This design was run with a modified .lib file in place of the original IHP SG13G2 PDK's. Gate delays, capacitances and power were changed (see the excerpt below), so these are not the results of the original IHP SG13G2. The PDK's .lef, .gds and wire RC files are unchanged.

===== src/rtl/aquila_mem_arbiter_pkg.sv =====
// Shared encodings for the Aquila memory arbiter: FSM states and port-select values.
package aquila_mem_arbiter_pkg;

   typedef enum logic [1:0] {
      S_IDLE  = 2'd0,
      S_ISSUE = 2'd1,
      S_WAIT  = 2'd2,
      S_RESP  = 2'd3
   } arb_state_e;

   localparam logic SEL_I = 1'b0;
   localparam logic SEL_D = 1'b1;

endpackage


===== src/rtl/aquila_mem_arbiter_if.sv =====
// Bus bundle between the Aquila I/D cache ports, the arbiter and the memory controller.
interface aquila_mem_arbiter_if #(
   parameter int XLEN   = 32,
   parameter int CLSIZE = 128
);
   logic              I_strobe_i;
   logic [XLEN-1:0]   I_addr_i;
   logic              I_done_o;
   logic [CLSIZE-1:0] I_data_o;

   logic              D_strobe_i;
   logic [XLEN-1:0]   D_addr_i;
   logic              D_rw_i;
   logic [CLSIZE-1:0] D_data_i;
   logic              D_done_o;
   logic [CLSIZE-1:0] D_data_o;

   logic              MEM_strobe_o;
   logic [XLEN-1:0]   MEM_addr_o;
   logic              MEM_rw_o;
   logic [CLSIZE-1:0] MEM_data_o;
   logic              MEM_done_i;
   logic [CLSIZE-1:0] MEM_data_i;

   // The arbiter's view.
   modport slave (
      input  I_strobe_i, I_addr_i, D_strobe_i, D_addr_i, D_rw_i, D_data_i,
      input  MEM_done_i, MEM_data_i,
      output I_done_o, I_data_o, D_done_o, D_data_o,
      output MEM_strobe_o, MEM_addr_o, MEM_rw_o, MEM_data_o
   );

   // The surrounding system's view: cache ports plus memory controller.
   modport master (
      output I_strobe_i, I_addr_i, D_strobe_i, D_addr_i, D_rw_i, D_data_i,
      output MEM_done_i, MEM_data_i,
      input  I_done_o, I_data_o, D_done_o, D_data_o,
      input  MEM_strobe_o, MEM_addr_o, MEM_rw_o, MEM_data_o
   );
endinterface


===== src/rtl/aquila_mem_arbiter_arb_req_latch.sv =====
// arb_req_latch: per-port pending flag plus captured address/rw/data of one request.
module aquila_mem_arbiter_arb_req_latch #(
   parameter int XLEN   = 32,
   parameter int CLSIZE = 128
) (
   input  logic              clk_i,
   input  logic              rst_i,
   input  logic              strobe,
   input  logic [XLEN-1:0]   addr,
   input  logic              rw,
   input  logic [CLSIZE-1:0] data,
   input  logic              busy,
   input  logic              clr,
   output logic              pend,
   output logic [XLEN-1:0]   addr_q,
   output logic              rw_q,
   output logic [CLSIZE-1:0] data_q
);

   // NOTE: sequential state uses non-blocking assignments so every register samples pre-edge values.
   always_ff @(posedge clk_i or negedge rst_i) begin
      if (!rst_i) begin
         pend   <= 1'b0;
         addr_q <= '0;
         rw_q   <= 1'b0;
         data_q <= '0;
      end else if (clr) begin
         pend <= 1'b0;
      end else if (strobe && !pend && !busy) begin
         pend   <= 1'b1;
         addr_q <= addr;
         rw_q   <= rw;
         data_q <= data;
      end
   end

endmodule


===== src/rtl/aquila_mem_arbiter.sv =====
// Merges the Aquila I-cache and D-cache line ports onto one memory port: one transaction
// in flight, D-over-I priority bounded by MAX_D_BURST, and a sticky WAIT watchdog.
module aquila_mem_arbiter
   import aquila_mem_arbiter_pkg::*;
#(
   parameter int XLEN        = 32,
   parameter int CLSIZE      = 128,
   parameter int MAX_D_BURST = 2,
   parameter int TIMEOUT_CYC = 4096
) (
   input  logic                clk_i,
   input  logic                rst_i,
   aquila_mem_arbiter_if.slave bus,
   output logic                timeout_o
);

   localparam int BURST_W = (MAX_D_BURST > 0) ? $clog2(MAX_D_BURST + 1) : 1;
   localparam int WD_W    = (TIMEOUT_CYC > 1) ? $clog2(TIMEOUT_CYC) : 1;
   localparam logic [BURST_W-1:0] BURST_MAX = BURST_W'(MAX_D_BURST);
   localparam logic [WD_W-1:0]    WD_LAST   = WD_W'((TIMEOUT_CYC > 0) ? TIMEOUT_CYC - 1 : 0);

   arb_state_e        state_q, state_d;
   logic              sel_q;
   logic [XLEN-1:0]   mem_addr_q;
   logic              mem_rw_q;
   logic [CLSIZE-1:0] mem_data_q;
   logic [BURST_W-1:0] d_burst_q;
   logic [WD_W-1:0]   wd_q;
   logic              timeout_q;
   logic [CLSIZE-1:0] i_rdata_q, d_rdata_q;

   logic              pend_i, pend_d, busy_i, busy_d, clr_i, clr_d;
   logic [XLEN-1:0]   i_addr_q, d_addr_q;
   logic              i_rw_q, d_rw_q;
   logic [CLSIZE-1:0] i_wdata_q, d_wdata_q;
   logic              win_d, wd_fire, mem_strobe, i_done, d_done;

   // I requests are always line reads, so their rw/data capture is tied to zero.
   aquila_mem_arbiter_arb_req_latch #(.XLEN(XLEN), .CLSIZE(CLSIZE)) u_i_req (
      .clk_i(clk_i), .rst_i(rst_i), .strobe(bus.I_strobe_i), .addr(bus.I_addr_i),
      .rw(1'b0), .data({CLSIZE{1'b0}}), .busy(busy_i), .clr(clr_i),
      .pend(pend_i), .addr_q(i_addr_q), .rw_q(i_rw_q), .data_q(i_wdata_q)
   );

   aquila_mem_arbiter_arb_req_latch #(.XLEN(XLEN), .CLSIZE(CLSIZE)) u_d_req (
      .clk_i(clk_i), .rst_i(rst_i), .strobe(bus.D_strobe_i), .addr(bus.D_addr_i),
      .rw(bus.D_rw_i), .data(bus.D_data_i), .busy(busy_d), .clr(clr_d),
      .pend(pend_d), .addr_q(d_addr_q), .rw_q(d_rw_q), .data_q(d_wdata_q)
   );

   assign busy_i  = ((state_q == S_ISSUE) || (state_q == S_WAIT)) && (sel_q == SEL_I);
   assign busy_d  = ((state_q == S_ISSUE) || (state_q == S_WAIT)) && (sel_q == SEL_D);
   assign win_d   = pend_d && !(pend_i && (d_burst_q == BURST_MAX));
   assign wd_fire = (TIMEOUT_CYC != 0) && (wd_q == WD_LAST);

   always_ff @(posedge clk_i or negedge rst_i) begin
      if (!rst_i) state_q <= S_IDLE;
      else        state_q <= state_d;
   end

   // NOTE: every always_comb output gets a default first so no path can infer a latch.
   always_comb begin
      state_d    = state_q;
      mem_strobe = 1'b0;
      clr_i      = 1'b0;
      clr_d      = 1'b0;
      i_done     = 1'b0;
      d_done     = 1'b0;
      case (state_q)
         S_IDLE:  if (pend_i || pend_d) state_d = S_ISSUE;
         S_ISSUE: begin
            mem_strobe = 1'b1;
            clr_i      = (sel_q == SEL_I);
            clr_d      = (sel_q == SEL_D);
            state_d    = S_WAIT;
         end
         S_WAIT:  if (bus.MEM_done_i || wd_fire) state_d = S_RESP;
         S_RESP: begin
            i_done  = (sel_q == SEL_I);
            d_done  = (sel_q == SEL_D);
            state_d = S_IDLE;
         end
         default: state_d = S_IDLE;
      endcase
   end

   // NOTE: the line-wide registers are reset as well, since every output must read zero after reset.
   always_ff @(posedge clk_i or negedge rst_i) begin
      if (!rst_i) begin
         sel_q      <= SEL_I;
         mem_addr_q <= '0;
         mem_rw_q   <= 1'b0;
         mem_data_q <= '0;
         d_burst_q  <= '0;
         wd_q       <= '0;
         timeout_q  <= 1'b0;
         i_rdata_q  <= '0;
         d_rdata_q  <= '0;
      end else begin
         case (state_q)
            S_IDLE: if (pend_i || pend_d) begin
               sel_q      <= win_d ? SEL_D : SEL_I;
               mem_addr_q <= win_d ? d_addr_q : i_addr_q;
               mem_rw_q   <= win_d ? d_rw_q : i_rw_q;
               mem_data_q <= win_d ? d_wdata_q : i_wdata_q;
               if (win_d && pend_i) begin
                  if (d_burst_q != BURST_MAX) d_burst_q <= d_burst_q + 1'b1;
               end else begin
                  d_burst_q <= '0;
               end
            end
            S_ISSUE: wd_q <= '0;
            S_WAIT: begin
               if (bus.MEM_done_i) begin
                  if (sel_q == SEL_D) d_rdata_q <= bus.MEM_data_i;
                  else                i_rdata_q <= bus.MEM_data_i;
               end else if (wd_fire) begin
                  timeout_q <= 1'b1;
                  if (sel_q == SEL_D) d_rdata_q <= '0;
                  else                i_rdata_q <= '0;
               end else begin
                  wd_q <= wd_q + 1'b1;
               end
            end
            default: ;
         endcase
      end
   end

   assign bus.MEM_strobe_o = mem_strobe;
   assign bus.MEM_addr_o   = mem_addr_q;
   assign bus.MEM_rw_o     = mem_rw_q;
   assign bus.MEM_data_o   = mem_data_q;
   assign bus.I_done_o     = i_done;
   assign bus.I_data_o     = i_rdata_q;
   assign bus.D_done_o     = d_done;
   assign bus.D_data_o     = d_rdata_q;
   assign timeout_o        = timeout_q;

endmodule


===== src/flat_wrapper.sv =====
// flat-port wrapper written by rule: the top's interface ports become plain ports
module aquila_mem_arbiter_flat import aquila_mem_arbiter_pkg::*;
#(
   parameter int XLEN        = 32,
   parameter int CLSIZE      = 128,
   parameter int MAX_D_BURST = 2,
   parameter int TIMEOUT_CYC = 4096
)
  (clk_i, rst_i, timeout_o, bus_I_strobe_i, bus_I_addr_i, bus_D_strobe_i, bus_D_addr_i, bus_D_rw_i, bus_D_data_i, bus_MEM_done_i, bus_MEM_data_i, bus_I_done_o, bus_I_data_o, bus_D_done_o, bus_D_data_o, bus_MEM_strobe_o, bus_MEM_addr_o, bus_MEM_rw_o, bus_MEM_data_o);
  aquila_mem_arbiter_if #(.XLEN(XLEN), .CLSIZE(CLSIZE)) bus_i ();
  input  logic clk_i;
  input  logic rst_i;
  output logic timeout_o;
  input wire logic [$bits(bus_i.I_strobe_i)-1:0] bus_I_strobe_i;
  input wire logic [$bits(bus_i.I_addr_i)-1:0] bus_I_addr_i;
  input wire logic [$bits(bus_i.D_strobe_i)-1:0] bus_D_strobe_i;
  input wire logic [$bits(bus_i.D_addr_i)-1:0] bus_D_addr_i;
  input wire logic [$bits(bus_i.D_rw_i)-1:0] bus_D_rw_i;
  input wire logic [$bits(bus_i.D_data_i)-1:0] bus_D_data_i;
  input wire logic [$bits(bus_i.MEM_done_i)-1:0] bus_MEM_done_i;
  input wire logic [$bits(bus_i.MEM_data_i)-1:0] bus_MEM_data_i;
  output wire logic [$bits(bus_i.I_done_o)-1:0] bus_I_done_o;
  output wire logic [$bits(bus_i.I_data_o)-1:0] bus_I_data_o;
  output wire logic [$bits(bus_i.D_done_o)-1:0] bus_D_done_o;
  output wire logic [$bits(bus_i.D_data_o)-1:0] bus_D_data_o;
  output wire logic [$bits(bus_i.MEM_strobe_o)-1:0] bus_MEM_strobe_o;
  output wire logic [$bits(bus_i.MEM_addr_o)-1:0] bus_MEM_addr_o;
  output wire logic [$bits(bus_i.MEM_rw_o)-1:0] bus_MEM_rw_o;
  output wire logic [$bits(bus_i.MEM_data_o)-1:0] bus_MEM_data_o;
  assign bus_i.I_strobe_i = bus_I_strobe_i;
  assign bus_i.I_addr_i = bus_I_addr_i;
  assign bus_i.D_strobe_i = bus_D_strobe_i;
  assign bus_i.D_addr_i = bus_D_addr_i;
  assign bus_i.D_rw_i = bus_D_rw_i;
  assign bus_i.D_data_i = bus_D_data_i;
  assign bus_i.MEM_done_i = bus_MEM_done_i;
  assign bus_i.MEM_data_i = bus_MEM_data_i;
  assign bus_I_done_o = bus_i.I_done_o;
  assign bus_I_data_o = bus_i.I_data_o;
  assign bus_D_done_o = bus_i.D_done_o;
  assign bus_D_data_o = bus_i.D_data_o;
  assign bus_MEM_strobe_o = bus_i.MEM_strobe_o;
  assign bus_MEM_addr_o = bus_i.MEM_addr_o;
  assign bus_MEM_rw_o = bus_i.MEM_rw_o;
  assign bus_MEM_data_o = bus_i.MEM_data_o;
  aquila_mem_arbiter #(.XLEN(XLEN), .CLSIZE(CLSIZE), .MAX_D_BURST(MAX_D_BURST), .TIMEOUT_CYC(TIMEOUT_CYC)) u_core (.clk_i(clk_i), .rst_i(rst_i), .bus(bus_i), .timeout_o(timeout_o));
endmodule

===== config.mk =====
export PLATFORM = ihp-sg13g2
export DESIGN_NAME = aquila_mem_arbiter_flat
export DESIGN_NICKNAME = d
export VERILOG_FILES = /design/src/rtl/aquila_mem_arbiter_pkg.sv /design/src/rtl/aquila_mem_arbiter_if.sv /design/src/rtl/aquila_mem_arbiter_arb_req_latch.sv /design/src/rtl/aquila_mem_arbiter.sv /design/src/flat_wrapper.sv
export SDC_FILE = /design/constraint.sdc
export NUM_CORES = 1
export LEC_CHECK = 0
export CAP_MARGIN = 10
export CORE_MARGIN = 20
export CORE_UTILIZATION = 35
export DETAILED_ROUTE_END_ITERATION = 16
export DONT_BUFFER_PORTS = 1
export LIB_FILES = /design/modified/sg13g2_stdcell_typ_1p20V_25C.lib
export PLACE_DENSITY = 0.57
export SYNTH_ARGS = -nofsm -noshare
export SYNTH_HDL_FRONTEND = slang
export SYNTH_SLANG_ARGS = --single-unit

===== constraint.sdc =====
create_clock -name clk_i -period 4.8 [get_ports clk_i]
set_input_delay 0.72 -clock clk_i [delete_from_list [all_inputs] [get_ports clk_i]]
set_output_delay 0.72 -clock clk_i [all_outputs]
set_load 0.005 [all_outputs]

===== ihp-sg13g2_excerpts/config.mk =====
# Excerpt of ihp-sg13g2/config.mk
# A value set with ?= is a default, which the design's own settings replace.
export DONT_USE_CELLS += \
sg13g2_lgcp_1 \
sg13g2_sighold \
sg13g2_slgcp_1 \
sg13g2_dfrbp_2
export MIN_ROUTING_LAYER    ?= Metal2
export MAX_ROUTING_LAYER    ?= Metal5

===== ihp-sg13g2_excerpts/tech.lef =====
# Excerpt of ihp-sg13g2/lef/sg13g2_tech.lef
LAYER Metal1
  TYPE ROUTING ;
  DIRECTION HORIZONTAL ;
  PITCH 0.42 ;
  WIDTH 0.16 ;
END Metal1
LAYER Metal2
  TYPE ROUTING ;
  DIRECTION VERTICAL ;
  PITCH 0.48 ;
  WIDTH 0.20 ;
END Metal2
LAYER Metal3
  TYPE ROUTING ;
  DIRECTION HORIZONTAL ;
  PITCH 0.42 ;
  WIDTH 0.20 ;
END Metal3
LAYER Metal4
  TYPE ROUTING ;
  DIRECTION VERTICAL ;
  PITCH 0.48 ;
  WIDTH 0.20 ;
END Metal4
LAYER Metal5
  TYPE ROUTING ;
  DIRECTION HORIZONTAL ;
  PITCH 0.42 ;
  WIDTH 0.20 ;
END Metal5
# Excerpt of ihp-sg13g2/lef/sg13g2_stdcell.lef
SITE CoreSite
  CLASS CORE ;
  SIZE 0.48 BY 3.78 ;
END CoreSite

===== ihp-sg13g2_excerpts/setRC.tcl =====
# Excerpt of ihp-sg13g2/setRC.tcl
# kohm/um and pF/um, for estimates until the routed wires are extracted.
set_layer_rc -layer Metal2 -resistance 2.53519E-03 -capacitance 1.69121E-04
set_layer_rc -layer Metal3 -resistance 1.54329E-03 -capacitance 1.82832E-04
set_layer_rc -layer Metal4 -resistance 6.31424E-04 -capacitance 1.66454E-04
set_layer_rc -layer Metal5 -resistance 6.84051E-04 -capacitance 8.57431E-05
set_wire_rc -signal -resistance 2.07259E-03 -capacitance 1.73072E-04
set_wire_rc -clock -resistance 2.48603E-03 -capacitance 1.44812E-04

===== ihp-sg13g2_excerpts/modified/cells.lib =====
/* modified .lib: these are not the original PDK's values */
/* An excerpt, not the whole library; the values are the modified ones that the flow read. Cells:
   for some kinds of gate, the type with the most instances after synthesis (run 1). Some cells of
   the worst setup path after layout (run 1) are included. Delay tables are given for some arcs of
   that path, cut to the rows and columns near its slews and loads. Where several tables fit an
   arc's edges, the slowest sets its delay; tables that set no delay on this path are left out. The
   other tables are samples, cut to their first index points. Everything else is left out. */
/* /design/modified/sg13g2_stdcell_typ_1p20V_25C.lib (modified) */
library (sg13g2_stdcell_typ_1p20V_25C) {
  delay_model : table_lookup;
  capacitive_load_unit (1,pf);
  leakage_power_unit : "1pW";
  time_unit : "1ns";
  voltage_unit : "1V";
  nom_voltage : 1.2;
  power_lut_template (POWER_7x7ds1) {
    variable_1 : input_transition_time;
    variable_2 : total_output_net_capacitance;
  }
  lu_table_template (TIMING_DELAY_7x7ds1) {
    variable_1 : input_net_transition;
    variable_2 : total_output_net_capacitance;
  }
  power_lut_template (passive_POWER_7x1ds1) {
    variable_1 : input_transition_time;
  }
  cell (sg13g2_a21o_1) {
    area : 12.7008;
    cell_leakage_power : 82.3139;
    pin (X) {
      direction : "output";
      function : "((A1*A2)+B1)";
      max_capacitance : 0.3;
      timing () {
        related_pin : "B1";
        timing_sense : positive_unate;
        timing_type : combinational;
        when : "(A1 * !A2)";
        cell_rise (TIMING_DELAY_7x7ds1) {
          index_1 ("0.0966, 0.174");
          index_2 ("0.001, 0.0234");
          values ( \
            "0.149552, 0.266251", \
            "0.186104, 0.306817" \
          );
        }
      }
      internal_power () {
        related_pin : "B1";
        rise_power (POWER_7x7ds1) {
          index_1 ("0.0186, 0.0966, 0.174");
          index_2 ("0.001, 0.0234");
          values ( \
            "0.00319342, 0.00340605", \
            "0.00301151, 0.00319196", \
            "0.00301513, 0.0031353" \
          );
        }
      }
    }
    pin (A1) {
      direction : "input";
      capacitance : 0.0033698;
    }
    pin (A2) {
      direction : "input";
      capacitance : 0.0034811;
    }
    pin (B1) {
      direction : "input";
      capacitance : 0.00326322;
    }
  }
  cell (sg13g2_and2_1) {
    area : 9.072;
    cell_leakage_power : 78.4377;
    pin (X) {
      direction : "output";
      function : "(A*B)";
      max_capacitance : 0.3;
      timing () {
        related_pin : "A";
        timing_sense : positive_unate;
        timing_type : combinational;
        cell_rise (TIMING_DELAY_7x7ds1) {
          index_1 ("0.0186, 0.0966, 0.174");
          index_2 ("0.001, 0.0234");
          values ( \
            "0.115358, 0.235043", \
            "0.171368, 0.292746", \
            "0.208123, 0.330939" \
          );
        }
      }
    }
    pin (A) {
      direction : "input";
      capacitance : 0.00294937;
    }
    pin (B) {
      direction : "input";
      capacitance : 0.0029419;
    }
  }
  cell (sg13g2_buf_1) {
    area : 7.2576;
    cell_leakage_power : 54.0553;
    pin (X) {
      direction : "output";
      function : "A";
      max_capacitance : 0.3;
    }
    pin (A) {
      direction : "input";
      capacitance : 0.00233129;
    }
  }
  cell (sg13g2_buf_2) {
    area : 9.072;
    pin (X) {
      direction : "output";
      function : "A";
      max_capacitance : 0.6;
      timing () {
        related_pin : "A";
        timing_sense : positive_unate;
        timing_type : combinational;
        cell_fall (TIMING_DELAY_7x7ds1) {
          index_1 ("0.174, 0.3294, 0.6408");
          index_2 ("0.001, 0.0468");
          values ( \
            "0.202374, 0.310465", \
            "0.258573, 0.374609", \
            "0.334616, 0.465185" \
          );
        }
      }
    }
    pin (A) {
      direction : "input";
      capacitance : 0.00269784;
    }
  }
  cell (sg13g2_dfrbpq_1) {
    area : 48.9888;
    cell_leakage_power : 444.149;
    pin (Q) {
      direction : "output";
      function : "IQ";
      max_capacitance : 0.3;
      timing () {
        related_pin : "CLK";
        timing_sense : non_unate;
        timing_type : rising_edge;
        cell_rise (TIMING_DELAY_7x7ds1) {
          index_1 ("0.0186, 0.0966, 0.174");
          index_2 ("0.001, 0.0234, 0.039");
          values ( \
            "0.146933, 0.208263, 0.24898", \
            "0.18225, 0.24412, 0.284946", \
            "0.206379, 0.268135, 0.308951" \
          );
        }
      }
    }
    pin (CLK) {
      direction : "input";
      capacitance : 0.00324053;
      internal_power () {
        rise_power (passive_POWER_7x1ds1) {
          index_1 ("0.0186, 0.0966");
          values ( \
            "0.00640714, 0.00618309" \
          );
        }
      }
    }
    pin (D) {
      direction : "input";
      capacitance : 0.00166096;
    }
    pin (RESET_B) {
      direction : "input";
      capacitance : 0.00595139;
    }
    ff (IQ,IQN) {
      clear : "RESET_B'";
      clocked_on : "CLK";
      next_state : "D";
    }
  }
  cell (sg13g2_inv_1) {
    area : 5.4432;
    cell_leakage_power : 54.1828;
    pin (Y) {
      direction : "output";
      function : "!(A)";
      max_capacitance : 0.3;
      timing () {
        related_pin : "A";
        timing_sense : negative_unate;
        timing_type : combinational;
        cell_rise (TIMING_DELAY_7x7ds1) {
          index_1 ("0.0186, 0.0966, 0.174");
          index_2 ("0.001, 0.0234, 0.039");
          values ( \
            "0.0374278, 0.154512, 0.233209", \
            "0.0724968, 0.23183, 0.313662", \
            "0.0900159, 0.293075, 0.384451" \
          );
        }
      }
    }
    pin (A) {
      direction : "input";
      capacitance : 0.00430117;
    }
  }
  cell (sg13g2_mux2_1) {
    area : 18.144;
    cell_leakage_power : 115.779;
    pin (X) {
      direction : "output";
      function : "(!S*A0)+(S*A1)";
      max_capacitance : 0.3;
      timing () {
        related_pin : "A0";
        timing_sense : positive_unate;
        timing_type : combinational;
        cell_rise (TIMING_DELAY_7x7ds1) {
          index_1 ("0.0186, 0.0966, 0.174");
          index_2 ("0.001, 0.0234, 0.039");
          values ( \
            "0.114311, 0.216491, 0.280719", \
            "0.165695, 0.268357, 0.332724", \
            "0.200662, 0.304616, 0.36919" \
          );
        }
      }
      internal_power () {
        related_pin : "S";
        rise_power (POWER_7x7ds1) {
          index_1 ("0.0186, 0.0966");
          index_2 ("0.001, 0.0234");
          values ( \
            "0.00762449, 0.00794419", \
            "0.00754776, 0.00785125" \
          );
        }
      }
    }
    pin (A0) {
      direction : "input";
      capacitance : 0.00278055;
    }
    pin (A1) {
      direction : "input";
      capacitance : 0.00288461;
    }
    pin (S) {
      direction : "input";
      capacitance : 0.00505031;
    }
  }
  cell (sg13g2_nand2_1) {
    area : 7.2576;
    cell_leakage_power : 32.4982;
    pin (Y) {
      direction : "output";
      function : "!(A*B)";
      max_capacitance : 0.3;
      timing () {
        related_pin : "B";
        timing_sense : negative_unate;
        timing_type : combinational;
        cell_fall (TIMING_DELAY_7x7ds1) {
          index_1 ("0.3294, 0.6408, 1.263");
          index_2 ("0.0648, 0.108");
          values ( \
            "0.701104, 0.989878", \
            "0.885264, 1.20106", \
            "1.17672, 1.55257" \
          );
        }
      }
    }
    pin (A) {
      direction : "input";
      capacitance : 0.00346312;
    }
    pin (B) {
      direction : "input";
      capacitance : 0.00357374;
    }
  }
  cell (sg13g2_nor2_1) {
    area : 7.2576;
    cell_leakage_power : 42.291;
    pin (Y) {
      direction : "output";
      function : "!(A+B)";
      max_capacitance : 0.3;
      timing () {
        related_pin : "A";
        timing_sense : negative_unate;
        timing_type : combinational;
        cell_rise (TIMING_DELAY_7x7ds1) {
          index_1 ("0.0966, 0.174, 0.3294, 0.6408");
          index_2 ("0.001, 0.0234, 0.039");
          values ( \
            "0.0774205, 0.240767, 0.347063", \
            "0.0925922, 0.272811, 0.380463", \
            "0.111162, 0.329178, 0.444401", \
            "0.133544, 0.418585, 0.552939" \
          );
        }
      }
    }
    pin (A) {
      direction : "input";
      capacitance : 0.00407451;
    }
    pin (B) {
      direction : "input";
      capacitance : 0.00391154;
    }
  }
  cell (sg13g2_o21ai_1) {
    area : 9.072;
    cell_leakage_power : 86.1152;
    pin (Y) {
      direction : "output";
      function : "!((A1+A2)*B1)";
      max_capacitance : 0.3;
      timing () {
        related_pin : "A1";
        timing_sense : negative_unate;
        timing_type : combinational;
        cell_rise (TIMING_DELAY_7x7ds1) {
          index_1 ("0.0186, 0.0966, 0.174");
          index_2 ("0.001, 0.0234");
          values ( \
            "0.0855571, 0.286243", \
            "0.122046, 0.327721", \
            "0.145772, 0.363219" \
          );
        }
      }
    }
    pin (A1) {
      direction : "input";
      capacitance : 0.00512476;
    }
    pin (A2) {
      direction : "input";
      capacitance : 0.00507771;
    }
    pin (B1) {
      direction : "input";
      capacitance : 0.00487864;
    }
  }
  cell (sg13g2_or3_1) {
    area : 12.7008;
    cell_leakage_power : 67.0577;
    pin (X) {
      direction : "output";
      function : "(A+B+C)";
      max_capacitance : 0.3;
      timing () {
        related_pin : "A";
        timing_sense : positive_unate;
        timing_type : combinational;
        cell_rise (TIMING_DELAY_7x7ds1) {
          index_1 ("0.0186, 0.0966");
          index_2 ("0.001, 0.0234");
          values ( \
            "0.0761766, 0.155992", \
            "0.124422, 0.204703" \
          );
        }
      }
    }
    pin (A) {
      direction : "input";
      capacitance : 0.00352815;
    }
    pin (B) {
      direction : "input";
      capacitance : 0.00343758;
    }
    pin (C) {
      direction : "input";
      capacitance : 0.00326819;
    }
  }
}

# results with the modified .lib
======== Word-level counts from Yosys, hierarchy flattened ========
Index checks and enable logic that the tools add are counted.
storage, ports and cells
  flip-flop bits (word level) ............. 630
  latch bits .............................. 0
  RAM bits ................................ 0
  ROM bits ................................ 0
  input bits .............................. 326
  logic and storage cells ................. 93
  memories kept ........................... 0
cells by class
  add/subtract/negate cells ............... 2
  multipliers ............................. 0
  divide/modulo/power cells ............... 0
  magnitude comparators ................... 0
  eq/ne operators ......................... 11
  shifts and indexed selects .............. 0
  mux-type cells .......................... 29
  bitwise operators ....................... 4
  reductions and logical operators ........ 31
operator list
  cell                                                    number
  two-way mux 128 bit                                     9
  two-way mux 32 bit                                      1
  two-way mux 12 bit                                      2
  case mux 12 bit (2 select lines)                        1
  AND reduction 3 bit                                     5
  adder 12 x 1 -> 12 bit (second input constant)          1
  == test 12 bit (second input constant)                  1
  two-way mux 1 bit                                       11
  inequality test 2 bit (second input constant)           5
  logical AND 1 bit                                       9
  two-way mux 2 bit                                       4
  case mux 2 bit (4 select lines)                         1
  AND reduction 2 bit                                     4
  nonzero test 2 bit                                      4
  == test 2 bit (second input constant)                   3
  logical NOT 1 bit                                       5
  inverter 1 bit                                          4
  logical OR 1 bit                                        3
  adder 2 x 1 -> 2 bit (second input constant)            1
  == test 2 x 1 -> 1 bit (second input constant)          1
  logical NOT 2 bit                                       1
  inequality test 2 x 1 -> 1 bit (second input constant)  1

======== Depth between registers and ports, before layout ========
Gate-level depths: netlist (run 1).
  depth in word-level cells ............... 7
  mapped depth ............................ 10
  gate-level depth less buffers ........... 6

======== Hierarchy ========
Synthesis (run 1) repeated with hierarchy kept, for this count alone.
unflattened totals
  cell total of the unflattened synthesis .. 2,329
  area total of the unflattened synthesis .. 58,372.9 sq um
by module, submodules not included
  module                            times used  cells an instance  area an instance (sq um)  seq. area each (sq um)
  aquila_mem_arbiter                1           1,639              35,914.2                  21,310.1
  aquila_mem_arbiter_arb_req_latch  2           345                11,229.3                  7,936.2

======== Worst setup path after synthesis (run 1) ========
No wires, ideal clock.
  kind .................................... reg-to-reg
  start ................................... register u_core.wd_q[6]
  end ..................................... register u_core.i_rdata_q[100], in the netlist u_core.bus.I_data_o[100]
  library setup time ...................... 118 ps
  arrival time ............................ 2,051 ps
  required time ........................... 4,682 ps
  setup slack ............................. 2,631 ps
  cell stages (with the launch flop) ...... 11
  clock period less this slack ............ 2,169 ps
  cells stage by stage .................... dfrbpq_1 > buf_8 > and4_1 > buf_8 > and4_1 > buf_8 > o21ai_1 > buf_4 > buf_16 > buf_16 > a21o_1
between the ends
  cells in the longest elaborated chain, start to end .. 3
ends and longest elaborated chain
  element                               RTL line                   source
  from (decl)                           aquila_mem_arbiter.sv:28   logic [WD_W-1:0] wd_q;
  from (signal assigned)                aquila_mem_arbiter.sv:122  wd_q <= wd_q + 1'b1;
  == test 12 bit                        aquila_mem_arbiter.sv:54   assign wd_fire = (TIMEOUT_CYC != 0) && (wd_q == WD_LAST);
  nonzero test 2 bit (no source line)   --
  AND reduction 3 bit (no source line)  --
  to (signal assigned)                  aquila_mem_arbiter.sv:116  else i_rdata_q <= bus.MEM_data_i;
  to (decl)                             aquila_mem_arbiter.sv:30   logic [CLSIZE-1:0] i_rdata_q, d_rdata_q;
Every way passes these cells.
A chain may end at the register's enable or synchronous reset.

======== Final worst setup path (run 1) ========
  start ................................... register u_core.state_q[1]
  end ..................................... register u_core.d_rdata_q[18], in the netlist u_core.bus.D_data_o[18]
between the ends
  cells in the longest elaborated chain, start to end .. 2
ends and longest elaborated chain
  element                               RTL line                   source
  from (decl)                           aquila_mem_arbiter.sv:22   arb_state_e state_q, state_d;
  from (signal assigned)                aquila_mem_arbiter.sv:58   else state_q <= state_d;
  == test 2 bit                         aquila_mem_arbiter.sv:100  case (state_q)
  AND reduction 3 bit (no source line)  --
  to (signal assigned)                  aquila_mem_arbiter.sv:115  if (sel_q == SEL_D) d_rdata_q <= bus.MEM_data_i;
  to (decl)                             aquila_mem_arbiter.sv:30
Every way passes these cells.

======== Cells and area after synthesis (run 1), for the excerpt's cell types ========
cells by type
  library cell                   number  area of all instances (sq um)
  dfrbpq_1                       630     30,862.9
  a21o_1                         389     4,940.6
  nor2_1                         265     1,923.3
  mux2_1                         261     4,735.6
  nand2_1                        140     1,016.1
  and2_1                         136     1,233.8
  buf_1                          46      333.8
  buf_2                          36      326.6
  o21ai_1                        16      145.2
  inv_1                          10      54.4
  or3_1                          1       12.7
  types not in the excerpt (19)  125     2,578.2
  all cells                      2,055   48,163.2

======== Slew, load and delay along the final worst setup path (run 1) ========
With extracted wires. A load is pins plus wire; the timer also models wire resistance, so a delay can differ from the table's value at that load.
launch
  kind .................................... reg-to-reg
  clock arrival at the launching flip-flop .. 0.6375 ns
arc by arc
  library cell  pins      edges         input wire delay (ns)  slew at the input (ns)  fanout  output load (pF)  arc delay (ns)  output arrival (ns)
  dfrbpq_1      CLK to Q  rise to rise  0.0000                 0.0447                  4       0.0150            0.1973          0.8348
  buf_1         A to X    rise to rise  0.0001                 0.0652                  8       0.0377            0.2931          1.1279
  nor2b_1       B_N to Y  rise to rise  0.0004                 0.2656                  8       0.0472            0.4887          1.6170
  nand2_1       B to Y    rise to fall  0.0007                 0.4748                  8       0.0859            0.9323          2.5500
  buf_1         A to X    fall to fall  0.0040                 0.8339                  6       0.0303            0.4512          3.0053
  buf_2         A to X    fall to fall  0.0003                 0.1825                  7       0.0412            0.3005          3.3060
  buf_1         A to X    fall to fall  0.0002                 0.1309                  8       0.0419            0.3222          3.6285
  nor2_1        A to Y    fall to rise  0.0004                 0.2252                  1       0.0059            0.1412          3.7700
  a21o_1        B1 to X   rise to rise  0.0001                 0.1026                  1       0.0033            0.1644          3.9345
at the end point
  arrival time ............................ 3.9345 ns
  required time ........................... 5.3187 ns
  setup slack ............................. 1.3842 ns

# results with the modified .lib
==> metrics.md, run 1 <==
| Metric | Value |
|---|---|
| Max Cap Violations | 0 |
| Final #Nets | 2597 |
| CTS tree | built |
| CP dominant cell by count | buf_1 |
| GP Congestion | 0.650 |
| Worst-margin pin slew | about 830 ps |
| GRT Total Usage | roughly 8.4% |
| Pre-Repair DR Iteration Count | 4 |
| Crit path max fanout | 8 |
| Crit path cell chain | buf_1 -> nor2b_1 -> nand2_1 -> buf_1 -> buf_2 -> buf_1 -> nor2_1 -> a21o_1 |
| Endpoints failing setup | 0 |
| Share of cells above drive strength 1 | 5.28% |
| Die area | ~170000 µm² |
| Cell variety after synth | 30 |
| Post-place instance area | approximately 48000 µm² |
| Ant diodes | 0 |
| Max Fclk | between 200 and 300 MHz |
| Final Max Tran Viols | 0 |
| Antenna violations before repair | 1 |
| Sequential area share after synthesis | approximately 64% |
| Setup crit end kind | flip-flop |
| Root Buffer | buf_16 |
| Top cell family by delay on the critical path | simple AND/OR/NAND/NOR gates |
| Leading cell type in the layout, fill and taps excluded | dfrbpq_1 |
| Crit-path max cell delay | between 900 and 1000 ps |
| Vias in the first global route | around 17000 |
| Area Overhead vs Synth | 7.84% |
| Failing checks | fanout limit |
| Slew Limit Headroom | between 60% and 70% |
| WL/cell | roughly 49 µm |
| Core area | between 100000 and 150000 µm² |
| Fillers | ~8000 |
| Status | finished with violations |
| DRC Markers | 0 |
| Hold buffer count at cts | 0 |
| Post-Syn Area | 48200 µm² |
| CP max-delay cell | nand2_1 |
| Pwr dens | between 200 and 300 nW/µm² |
| DP HPWL | ~90000 µm |
| Io pins | approximately 750 |
| Pins over their fanout limit | 1 |
| Clock Latency Late Sink | 640 ps |
| FF+latch count, synth | 630 |
| Max layer used | Metal5 |
| Startpoint Class | flip-flop |
| Leakage Power | ~3600 nW |
| Clock sink total | 630 |
| DR vias/cell | between 7 and 8 |
| Hold Fails Final Rpt | 0 |
| Post-CTS Setup Inserts | 0 |
| Num CTS Buffers | 96 |
| ANT nets after route | 0 |
| Num rows | slightly below 100 |
| Final Routed Wirelength | 112000 µm |
| Commonest non-fill, non-tap cells in the layout | dfrbpq_1 (630), a21o_1 (389), nor2_1 (265), mux2_1 (261), buf_1 (258) |
| Fin area | slightly above 50000 µm² |
| Clock-pin transition on the worst setup and hold timing paths | approximately 40 ps |
| Vias | 15945 |
| TAP cells | 0 |
| Setup TNS Final | 0 ps |
| Tcrit/Tclk final | a little under three quarters |
| Syn Area/Cell | 23.4 µm² |
| Cell count after synthesis | 2055 |
| DR iter-0 viols | between 700 and 800 |
| WL Metal2 | 53100 µm |
| First-pass GRT wire length | approximately 160000 µm |
| Synthesized net count | 2381 |
| Largest net degree at the start of global routing | approximately 140 |
| Worst Path Buf+Inv | 4 |
| DIE HEIGHT | between 400 and 500 µm |
| DR WL Metal3 | between 50000 and 60000 µm |
| Crit path kind | reg -> reg |
| Die outline width | slightly above 400 µm |
| Port Buffers | 0 |
| H-tree depth | 4 |
| DR WL Metal4 | just under 1000 µm |
| Worst path arrival time | approximately 3900 ps |
| RSZ-0062 raised after global routing | false |
| Maximum vdd ir drop | approximately 3.7 mV |
| Clock Skew | roughly 24 ps |
| Starting Density | a little over a third |
| Min Tclk post-route | between 3000 and 4000 ps |
| Hold crit path type | in -> async |
| Max Root-Sink Buffers | 3 |
| Gr ovfl total | 0 |
| Worst endpoint required time | 5320 ps |
| YS warnings | 1 |
| # resized after CTS | 0 |
## worst paths after layout
path / start / end / slack, ps / cells after the start
worst max-delay path: u_core.state_q[1] / u_core.bus.D_data_o[18] / 1380 / 8
worst min-delay path: rst_i / u_core.u_d_req.data_q[52] / 190 / 0
worst max register to register: u_core.state_q[1] / u_core.bus.D_data_o[18] / 1380 / 8
worst min register to register: u_core.d_burst_q[1] / u_core.d_burst_q[1] / 340 / 1
max in group asynchronous: rst_i / u_core.bus.I_data_o[61] / 2360 / 6
min in group clk_i: bus_D_data_i[37] / u_core.u_d_req.data_q[37] / 240 / 1
## layout make-up
cell class	instances	area [µm²]	share of cell area, %
clock inverter	1	7.26	0.0140
multi-input combinational	1255	14500	27.9
sequential	630	30900	59.4
inverter	12	72.6	0.140
timing repair buffer	276	2100	4.03
clock buffer	97	4400	8.47
## logic make-up (layout without fill, tap and decap cells)
kind of cell,Yosys count,count (layout),synth area share (%)
compound gates,415,415,10.8
mux,261,261,9.83
buf+inv,170,386,5.81
simple gates,579,579,9.51
flops,630,630,64.1
## state kept, by name (all words and copies together), names as in the netlist
name                   cells
u_core.timeout_o           1
u_core.u_i_req.addr_q     32
u_core.bus.MEM_data_o    128
u_core.bus.I_data_o      128
u_core.u_d_req.pend        1
u_core.u_d_req.addr_q     32
u_core.bus.MEM_rw_o        1
u_core.d_burst_q           2
u_core.bus.MEM_addr_o     32
u_core.u_d_req.rw_q        1
u_core.u_d_req.data_q    128
u_core.state_q             2
u_core.bus.D_data_o      128
u_core.u_i_req.pend        1
u_core.sel_q               1
u_core.wd_q               12
## per-stage QoR
| step | util (%) | setup WS [ps] | std cells | hold WS (ps) | power [W] |
|---|---|---|---|---|---|
| 3_3_place_gp | 35.0 | 1480 | 2173 | 315 | 0.0102 |
| 5_1_grt | 38.2 | 1030 | 2271 | 69.4 | 0.0147 |
| 3_5_place_dp | 35.0 | 1330 | 2173 | 326 | 0.0104 |
| 2_1_floorplan | - | 2630 | 2055 | 291 | 0.00909 |
| 6_report | 38.2 | 1380 | 2271 | 189 | 0.0139 |
| 4_1_cts | 38.2 | 1340 | 2271 | 94.0 | 0.0140 |
## cell usage after synthesis
| master | number | area (µm²) |
|---|---|---|
| and3_2 | 1 | 12.7 |
| a21oi_1 | 7 | 63.5 |
| buf_4 | 25 | 363 |
| buf_1 | 46 | 334 |
| a21o_1 | 389 | 4940 |
| buf_2 | 36 | 327 |
| a221oi_1 | 1 | 14.5 |
| nand4_1 | 5 | 54.4 |
| a22oi_1 | 2 | 21.7 |
| mux2_1 | 261 | 4740 |
| nor3_1 | 5 | 45.4 |
| and2_1 | 136 | 1230 |
| nor2b_1 | 3 | 27.2 |
| o21ai_1 | 16 | 145 |
| nand3_1 | 5 | 45.4 |
| dfrbpq_1 | 630 | 30900 |
| nor2_1 | 265 | 1920 |
| nand2b_1 | 6 | 54.4 |
| nand3b_1 | 2 | 25.4 |
| nand2_1 | 140 | 1020 |
| and3_1 | 1 | 12.7 |
| buf_8 | 28 | 660 |
| nor4_1 | 3 | 32.7 |
| or3_1 | 1 | 12.7 |
| and4_1 | 5 | 72.6 |
| nor2_2 | 1 | 10.9 |
| inv_4 | 1 | 10.9 |
| inv_1 | 10 | 54.4 |
| buf_16 | 23 | 1040 |
| inv_2 | 1 | 7.26 |
## where the power goes
part | internal (W) | total [W] | switching, W
logic | 0.00136 | 0.00287 | 0.00151
registers | 0.00602 | 0.00740 | 0.00138
clock network | 0.00199 | 0.00366 | 0.00167
total | 0.00937 | 0.0139 | 0.00456
## routing by layer
layer	global-route usage, %	up-vias
Metal5	0.0299	-
Metal4	0.00246	4
Metal1	-	7888
Metal3	15.5	174
Metal2	18.3	7879
No activity file was read; power rests on OpenSTA's default activity.
==> inputs of run 2 (changes only) <==
--- a/config.mk
+++ b/config.mk
@@ -11,7 +11,7 @@
 export DETAILED_ROUTE_END_ITERATION = 16
 export DONT_BUFFER_PORTS = 1
 export LIB_FILES = /design/modified/sg13g2_stdcell_typ_1p20V_25C.lib
-export PLACE_DENSITY = 0.57
+export PLACE_DENSITY = 0.59
 export SYNTH_ARGS = -nofsm -noshare
 export SYNTH_HDL_FRONTEND = slang
 export SYNTH_SLANG_ARGS = --single-unit
==> constraint.sdc (replaced) <==
create_clock -name clk_i -period 2.75 [get_ports clk_i]
set_input_delay 0.4125 -clock clk_i [delete_from_list [all_inputs] [get_ports clk_i]]
set_output_delay 0.4125 -clock clk_i [all_outputs]
set_load 0.005 [all_outputs]
# results with the modified .lib
==> run 2 against run 1 <==
Effect of this change: the flow still finishes with violations (fanout limit); hold slack got worse by 120 ps; utilization increased by 3.3 points; flip-flop and latch count unchanged; via count up 6.3%; fmax up 31%; critical endpoint is now u_core.bus.I_data_o[125]; largest power group unchanged.
==> metrics.md, run 2 (synthesis results as in run 1) <==
| Metric | Value |
|---|---|
| Clock sink total | 630 (unchanged) |
| Pwr dens | 436 nW/µm² (was 268 nW/µm²) |
| DRC Markers | 0 (unchanged) |
| Crit. Startpoint | u_core.wd_q[6] (was u_core.state_q[1]) |
| Num CTS Buffers | 96 (unchanged) |
| Clock Latency Late Sink | 640 ps (about the same) |
| Vias | 16956 (was 15945) |
| CTS tree | built (unchanged) |
| GRT Total Usage | 8.46% (was 8.40%) |
| Max layer used | Metal4 (was Metal5) |
| Antenna violations before repair | 0 (was 1) |
| Max Root-Sink Buffers | 3 (unchanged) |
| Clock-pin transition on the worst setup and hold timing paths | 50 ps (was 40 ps) |
| Endpoints failing setup | 0 (unchanged) |
| Crit path kind | reg -> reg (unchanged) |
| Max Fclk | 384 MHz (was 293 MHz) |
| Combinational share of power | 21.6% (was 20.6%) |
| Commonest non-fill, non-tap cells in the layout | dfrbpq_1 (630), a21o_1 (389), nor2_1 (265), mux2_1 (261), buf_1 (255) (was dfrbpq_1 (630), a21o_1 (389), nor2_1 (265), mux2_1 (261), buf_1 (258)) |
| Total power | 0.0246 W (was 0.0139 W) |
| Maximum vdd ir drop | 13.9 mV (was 3.70 mV) |
| DR WL Metal4 | 1180 µm (was 990 µm) |
| Root Buffer | buf_16 (unchanged) |
| GP Congestion | 0.651 (was 0.650) |
| ANT nets after route | 0 (unchanged) |
| DR vias/cell | 6.65 (was 7.02) |
| Critical R2R Launch | u_core.wd_q[6] (was u_core.state_q[1]) |
| TAP cells | 0 (unchanged) |
| Critical Path Stages | 8 (unchanged) |
| Final core utilization | 41.6% (was 38.2%) |
| Min Tclk post-route | 2600 ps (was 3420 ps) |
| Starting Density | 35.4% (unchanged) |
| Final #Nets | 2875 (was 2597) |
| CP max-delay cell | and4_2 (was nand2_1) |
| Tcrit/Tclk final | 94.6% (was 71.2%) |
| Area Overhead vs Synth | 17.3% (was 7.84%) |
| Gr ovfl total | 0 (unchanged) |
| CP dominant cell by count | buf_2 (was buf_1) |
| Leading cell type in the layout, fill and taps excluded | dfrbpq_1 (unchanged) |
| Reg2Reg Setup Slack | 150 ps (was 1380 ps) |
| Startpoint Class | flip-flop (unchanged) |
| Setup crit end kind | flip-flop (unchanged) |
| Sw frac | 32.6% (was 32.7%) |
| Vias in the first global route | 18144 (was 17230) |
| Worst Hold Depth | 2 |
| Ant diodes | 0 (unchanged) |
| Die area | 169000 µm² (unchanged) |
| Die outline width | 411 µm (unchanged) |
| Worst endpoint required time | 3260 ps (was 5320 ps) |
| Num rows | 97 (unchanged) |
| Failing checks | fanout limit (unchanged) |
| Clock Skew | 19.2 ps (was 24.2 ps) |
| Reg2reg end | u_core.bus.I_data_o[125] (was u_core.bus.D_data_o[18]) |
| Final Max Tran Viols | 0 (unchanged) |
| Sw Pwr | 0.00803 W (was 0.00456 W) |
| WL/cell | 44.6 µm (was 49.4 µm) |
| Worst setup endpoint | u_core.bus.I_data_o[125] (was u_core.bus.D_data_o[18]) |
| Pre-Repair DR Iteration Count | 4 (unchanged) |
| Crit path cell chain | and4_1 -> and4_2 -> o21ai_1 -> buf_8 -> buf_1 -> buf_2 -> buf_2 -> a21o_1 (was buf_1 -> nor2b_1 -> nand2_1 -> buf_1 -> buf_2 -> buf_1 -> nor2_1 -> a21o_1) |
| Clk pwr share | 25.9% (was 26.3%) |
| DP HPWL | 89000 µm (was 89700 µm) |
| Core area | 136000 µm² (unchanged) |
| DR iter-0 viols | 795 (was 776) |
| Status | finished with violations (unchanged) |
| Leakage Power | 3490 nW (was 3620 nW) |
| Fillers | 7669 (was 7972) |
| Crit path max fanout | 8 (unchanged) |
| Worst path arrival time | 3110 ps (was 3930 ps) |
| R2R cell count | 8 (unchanged) |
| DIE HEIGHT | 411 µm (unchanged) |
| Largest net degree at the start of global routing | 138 (unchanged) |
| Final Routed Wirelength | 114000 µm (was 112000 µm) |
| Hold crit path type | in -> reg (was in -> async) |
| DR WL Metal3 | 57900 µm (was 58000 µm) |
| Io pins | 747 (unchanged) |
| RSZ-0062 raised after global routing | false (unchanged) |
| Top cell family by delay on the critical path | buffers and inverters (was simple AND/OR/NAND/NOR gates) |
| Worst Path Buf+Inv | 4 (unchanged) |
| Hold Fails Final Rpt | 0 (unchanged) |
| Max Cap Violations | 0 (unchanged) |
| Crit-path max cell delay | 500 ps (was 930 ps) |
| Slew Limit Headroom | 77.9% (was 66.7%) |
| First-pass GRT wire length | 161000 µm (was 158000 µm) |
| Share of cells above drive strength 1 | 6.28% (was 5.28%) |
| Pins over their fanout limit | 3 (was 1) |
| H-tree depth | 4 (unchanged) |
| WL Metal2 | 54500 µm (was 53100 µm) |
| Worst-margin pin slew | 555 ps (was 834 ps) |
| Pint | 0.0166 W (was 0.00937 W) |
| Reg power frac | 52.5% (was 53.1%) |
| Port Buffers | 0 (unchanged) |
run 2: through the flow:
stage | std cells | setup WS, ps | hold slack (ps) | TNS, ps | cell area (µm²)
6_report | 2549 | 148 | 66.5 | 0 | 56500
4_1_cts | 2537 | 50.0 | -193 | 0 | 56200
3_3_place_gp | 2204 | -253 | 315 | -7850 | 48000
5_1_grt | 2549 | 8.61 | 0.251 | 0 | 56500
3_5_place_dp | 2205 | -311 | 324 | -11820 | 48000
2_1_floorplan | 2055 | 581 | 291 | 0 | 48200
run 2: metal layers:
layer   global-route usage, %  vias up
Metal4                  0.113        0
Metal3                   15.4      170
Metal2                   18.6     8340
Metal5                      0        -
Metal1                      -     8446
run 2: what timing repair did:
item,4_1_cts,5_1_grt
setup buffers,0,0
resized for setup,1,7
hold buffers,234,12
setup endpoints to repair,13,51
endpoints found under the hold margin,358,74
run 2: how the worst min path moves through the flow:
stage | startpoint | to | slack (ps)
after detailed placement | u_core.d_burst_q[1] | u_core.d_burst_q[1] | 320
after CTS | rst_i | u_core.u_d_req.data_q[50] | -190
after global routing | bus_MEM_data_i[116] | u_core.bus.D_data_o[116] | 0.3
after global placement | u_core.d_burst_q[1] | u_core.d_burst_q[1] | 310
after floorplan | u_core.d_burst_q[1] | u_core.d_burst_q[1] | 290
final | bus_MEM_done_i | u_core.wd_q[1] | 70
run 2: layout make-up:
type,instances,area (µm²),share of cell area [%]
Sequential cell,630,30900,54.6
Multi-Input combinational cell,1255,14500,25.7
Timing Repair Buffer,554,6630,11.7
Clock buffer,97,4400,7.79
Inverter,12,72.6,0.128
Clock inverter,1,7.26,0.0128
run 2: power by group through the flow:
stage / combinational (W) / clock (W) / sequential, W
2_1_floorplan: 0.00420 / 0 / 0.0117
3_3_place_gp: 0.00490 / 0 / 0.0130
3_5_place_dp: 0.00511 / 0 / 0.0131
4_1_cts: 0.00529 / 0.00644 / 0.0130
5_1_grt: 0.00593 / 0.00677 / 0.0133
6_report: 0.00532 / 0.00637 / 0.0129
==> inputs of run 3 (changes only) <==
--- a/config.mk
+++ b/config.mk
@@ -8,6 +8,7 @@
 export CAP_MARGIN = 10
 export CORE_MARGIN = 20
 export CORE_UTILIZATION = 35
+export CTS_BUF_LIST = sg13g2_buf_4 sg13g2_buf_8
 export DETAILED_ROUTE_END_ITERATION = 16
 export DONT_BUFFER_PORTS = 1
 export LIB_FILES = /design/modified/sg13g2_stdcell_typ_1p20V_25C.lib
# results with the modified .lib
==> run 3 against run 2 <==
Effect of this change: the run ends with hold timing, fanout limit unresolved; critical path type unchanged; power fell by 8.6%; via count rose by 1.2%; die area did not move; design area fell by 1.9%; sequential power barely moved; global-route usage rose by 0.058 points; combinational power barely moved; non-clock buffer count rose by 64; clock skew rose by 10 ps.
==> metrics.md, run 3 (synthesis results as in run 1) <==
| Metric | Value |
|---|---|
| Status | finished with violations (unchanged) |
| Failing checks | hold timing, fanout limit (was fanout limit) |
| Root Buffer | buf_8 (was buf_16) |
| Ant diodes | 0 (unchanged) |
| Hold crit path type | in -> async (was in -> reg) |
| Leading cell type in the layout, fill and taps excluded | dfrbpq_1 (unchanged) |
| WL Metal2 | 54700 µm (was 54500 µm) |
| Crit path max fanout | 8 (unchanged) |
| DR iter-0 viols | 860 (was 795) |
| Pwr dens | 406 nW/µm² (was 436 nW/µm²) |
| Die outline width | 411 µm (unchanged) |
| CP max-delay cell | and4_2 (unchanged) |
| Clock sink total | 630 (unchanged) |
| Pre-Repair DR Iteration Count | 4 (unchanged) |
| Max Root-Sink Buffers | 3 (unchanged) |
| Max Cap Violations | 0 (unchanged) |
| RSZ-0062 raised after global routing | false (unchanged) |
| Tcrit/Tclk final | 91.2% (was 94.6%) |
| Maximum vdd ir drop | 6.11 mV (was 13.9 mV) |
| Num rows | 97 (unchanged) |
| Die area | 169000 µm² (unchanged) |
| Final #Nets | 2940 (was 2875) |
| Commonest non-fill, non-tap cells in the layout | dfrbpq_1 (630), a21o_1 (389), dlygate4sd3_1 (308), nor2_1 (265), mux2_1 (261) (was dfrbpq_1 (630), a21o_1 (389), nor2_1 (265), mux2_1 (261), buf_1 (255)) |
| Antenna violations before repair | 0 (unchanged) |
| CTS tree | built (unchanged) |
| First-pass GRT wire length | 163000 µm (was 161000 µm) |
| Min Tclk post-route | 2510 ps (was 2600 ps) |
| Area Overhead vs Synth | 15.0% (was 17.3%) |
| GRT Total Usage | 8.52% (was 8.46%) |
| Dpl cells | 2205 (unchanged) |
| Endpoints failing setup | 0 (unchanged) |
| Crit path kind | reg -> reg (unchanged) |
| Final Max Tran Viols | 0 (unchanged) |
| DP HPWL | 89000 µm (unchanged) |
| DRC Markers | 0 (unchanged) |
| Gr ovfl total | 0 (unchanged) |
| Setup crit end kind | flip-flop (unchanged) |
| Max Fclk | 399 MHz (was 384 MHz) |
| DR WL Metal4 | 1420 µm (was 1180 µm) |
| Fillers | 7757 (was 7669) |
| DR WL Metal3 | 57700 µm (was 57900 µm) |
| DR vias/cell | 6.56 (was 6.65) |
| Pre-CTS WS | -311 ps (unchanged) |
| Final core utilization | 40.8% (was 41.6%) |
| Clock Latency Late Sink | 710 ps (was 640 ps) |
| Worst path arrival time | 3080 ps (was 3110 ps) |
| Share of cells above drive strength 1 | 6.08% (was 6.28%) |
| Pins over their fanout limit | 1 (was 3) |
| Num CTS Buffers | 97 (was 96) |
| CP dominant cell by count | buf_2 (unchanged) |
| Max layer used | Metal4 (unchanged) |
| Crit-path max cell delay | 440 ps (was 500 ps) |
| Hold Slack | -205 ps (was 66.5 ps) |
| Vias in the first global route | 18599 (was 18144) |
| Total power | 0.0225 W (was 0.0246 W) |
| WL/cell | 43.5 µm (was 44.6 µm) |
| Leakage Power | 3520 nW (was 3490 nW) |
| Starting Density | 35.4% (unchanged) |
| Crit path cell chain | and4_1 -> and4_2 -> o21ai_1 -> buf_8 -> buf_1 -> buf_2 -> buf_2 -> a21o_1 (unchanged) |
| Port Buffers | 0 (unchanged) |
| Final Routed Wirelength | 114000 µm (about the same) |
| Clock Skew | 29.4 ps (was 19.2 ps) |
| Hold Fails Final Rpt | 112 (was 0) |
| Io pins | 747 (unchanged) |
| TAP cells | 0 (unchanged) |
| Core area | 136000 µm² (unchanged) |
| Slew Limit Headroom | 77.0% (was 77.9%) |
| Non-Filler Instances | 2616 (was 2549) |
| Vias | 17157 (was 16956) |
| Worst endpoint required time | 3320 ps (was 3260 ps) |
| Final worst slack | 243 ps (was 148 ps) |
| GP Congestion | 0.651 (unchanged) |
| ANT nets after route | 0 (unchanged) |
| Worst-margin pin slew | 576 ps (was 555 ps) |
| Largest net degree at the start of global routing | 138 (unchanged) |
| Clock-pin transition on the worst setup and hold timing paths | 60 ps (was 50 ps) |
| H-tree depth | 4 (unchanged) |
| DIE HEIGHT | 411 µm (unchanged) |
| Startpoint Class | flip-flop (unchanged) |
run 3: changes by cell type in the layout (fill, tap and decap cells not counted), moves of 3 or more:
cell           before  now
buf_1             255  258
buf_16             99    0
buf_8              13  112
dlygate4sd3_1     244  308
run 3: area by class of cell:
| cell class | instances | area [µm²] | share of cell area (%) |
|---|---|---|---|
| flip-flops and latches | 630 | 30900 | 55.7 |
| repair buffers | 618 | 7600 | 13.7 |
| inverters | 12 | 72.6 | 0.131 |
| clock buffers | 99 | 2340 | 4.22 |
| clock inverters | 2 | 14.5 | 0.0262 |
| multi-input cells | 1255 | 14500 | 26.2 |
run 3: final timing paths:
kind	slack, ps	startpoint	end	depth (start not counted)
max	240	u_core.wd_q[6]	u_core.bus.I_data_o[125]	8
min	-210	rst_i	u_core.u_d_req.data_q[50]	0
max reg2reg	240	u_core.wd_q[6]	u_core.bus.I_data_o[125]	8
min reg2reg	330	u_core.d_burst_q[1]	u_core.d_burst_q[1]	1
max in group asynchronous	550	rst_i	u_core.bus.I_data_o[70]	6
min in group clk_i	20	bus_MEM_done_i	u_core.wd_q[1]	2
run 3: critical path, delay by kind of cell (launching register included):
kind / cells / cell delay (ps)
buffers and inverters: 4 / 960
DFF: 1 / 230
AOI/OAI and AO/OA: 2 / 420
and+or+nand+nor: 2 / 790
run 3: per-stage QoR:
stage               TNS, ps  instance area [µm²]  hold slack (ps)
global route              0                55400             -406
detailed placement   -11820                48000              324
finish                    0                55400             -205
floorplan                 0                48200              291
global placement      -7850                48000              315
CTS                       0                55300             -253
run 3: routing by layer:
layer   track usage, %  up-vias
Metal1               -     8579
Metal2            18.7     8390
Metal3            15.4      188
Metal4           0.182        0
Metal5               0        -
run 3: what timing repair did:
item	in CTS	in global routing
resized for setup	1	5
hold endpoints to repair	510	115
setup buffers	0	2
hold buffers	305	3
pin swaps	0	1
setup endpoints to repair	22	43
run 3: where the power goes:
group          switching, W  internal, W  total (W)
logic               0.00271      0.00263    0.00534
clock network       0.00247      0.00179    0.00427
registers           0.00241       0.0105     0.0129
total               0.00759       0.0149     0.0225
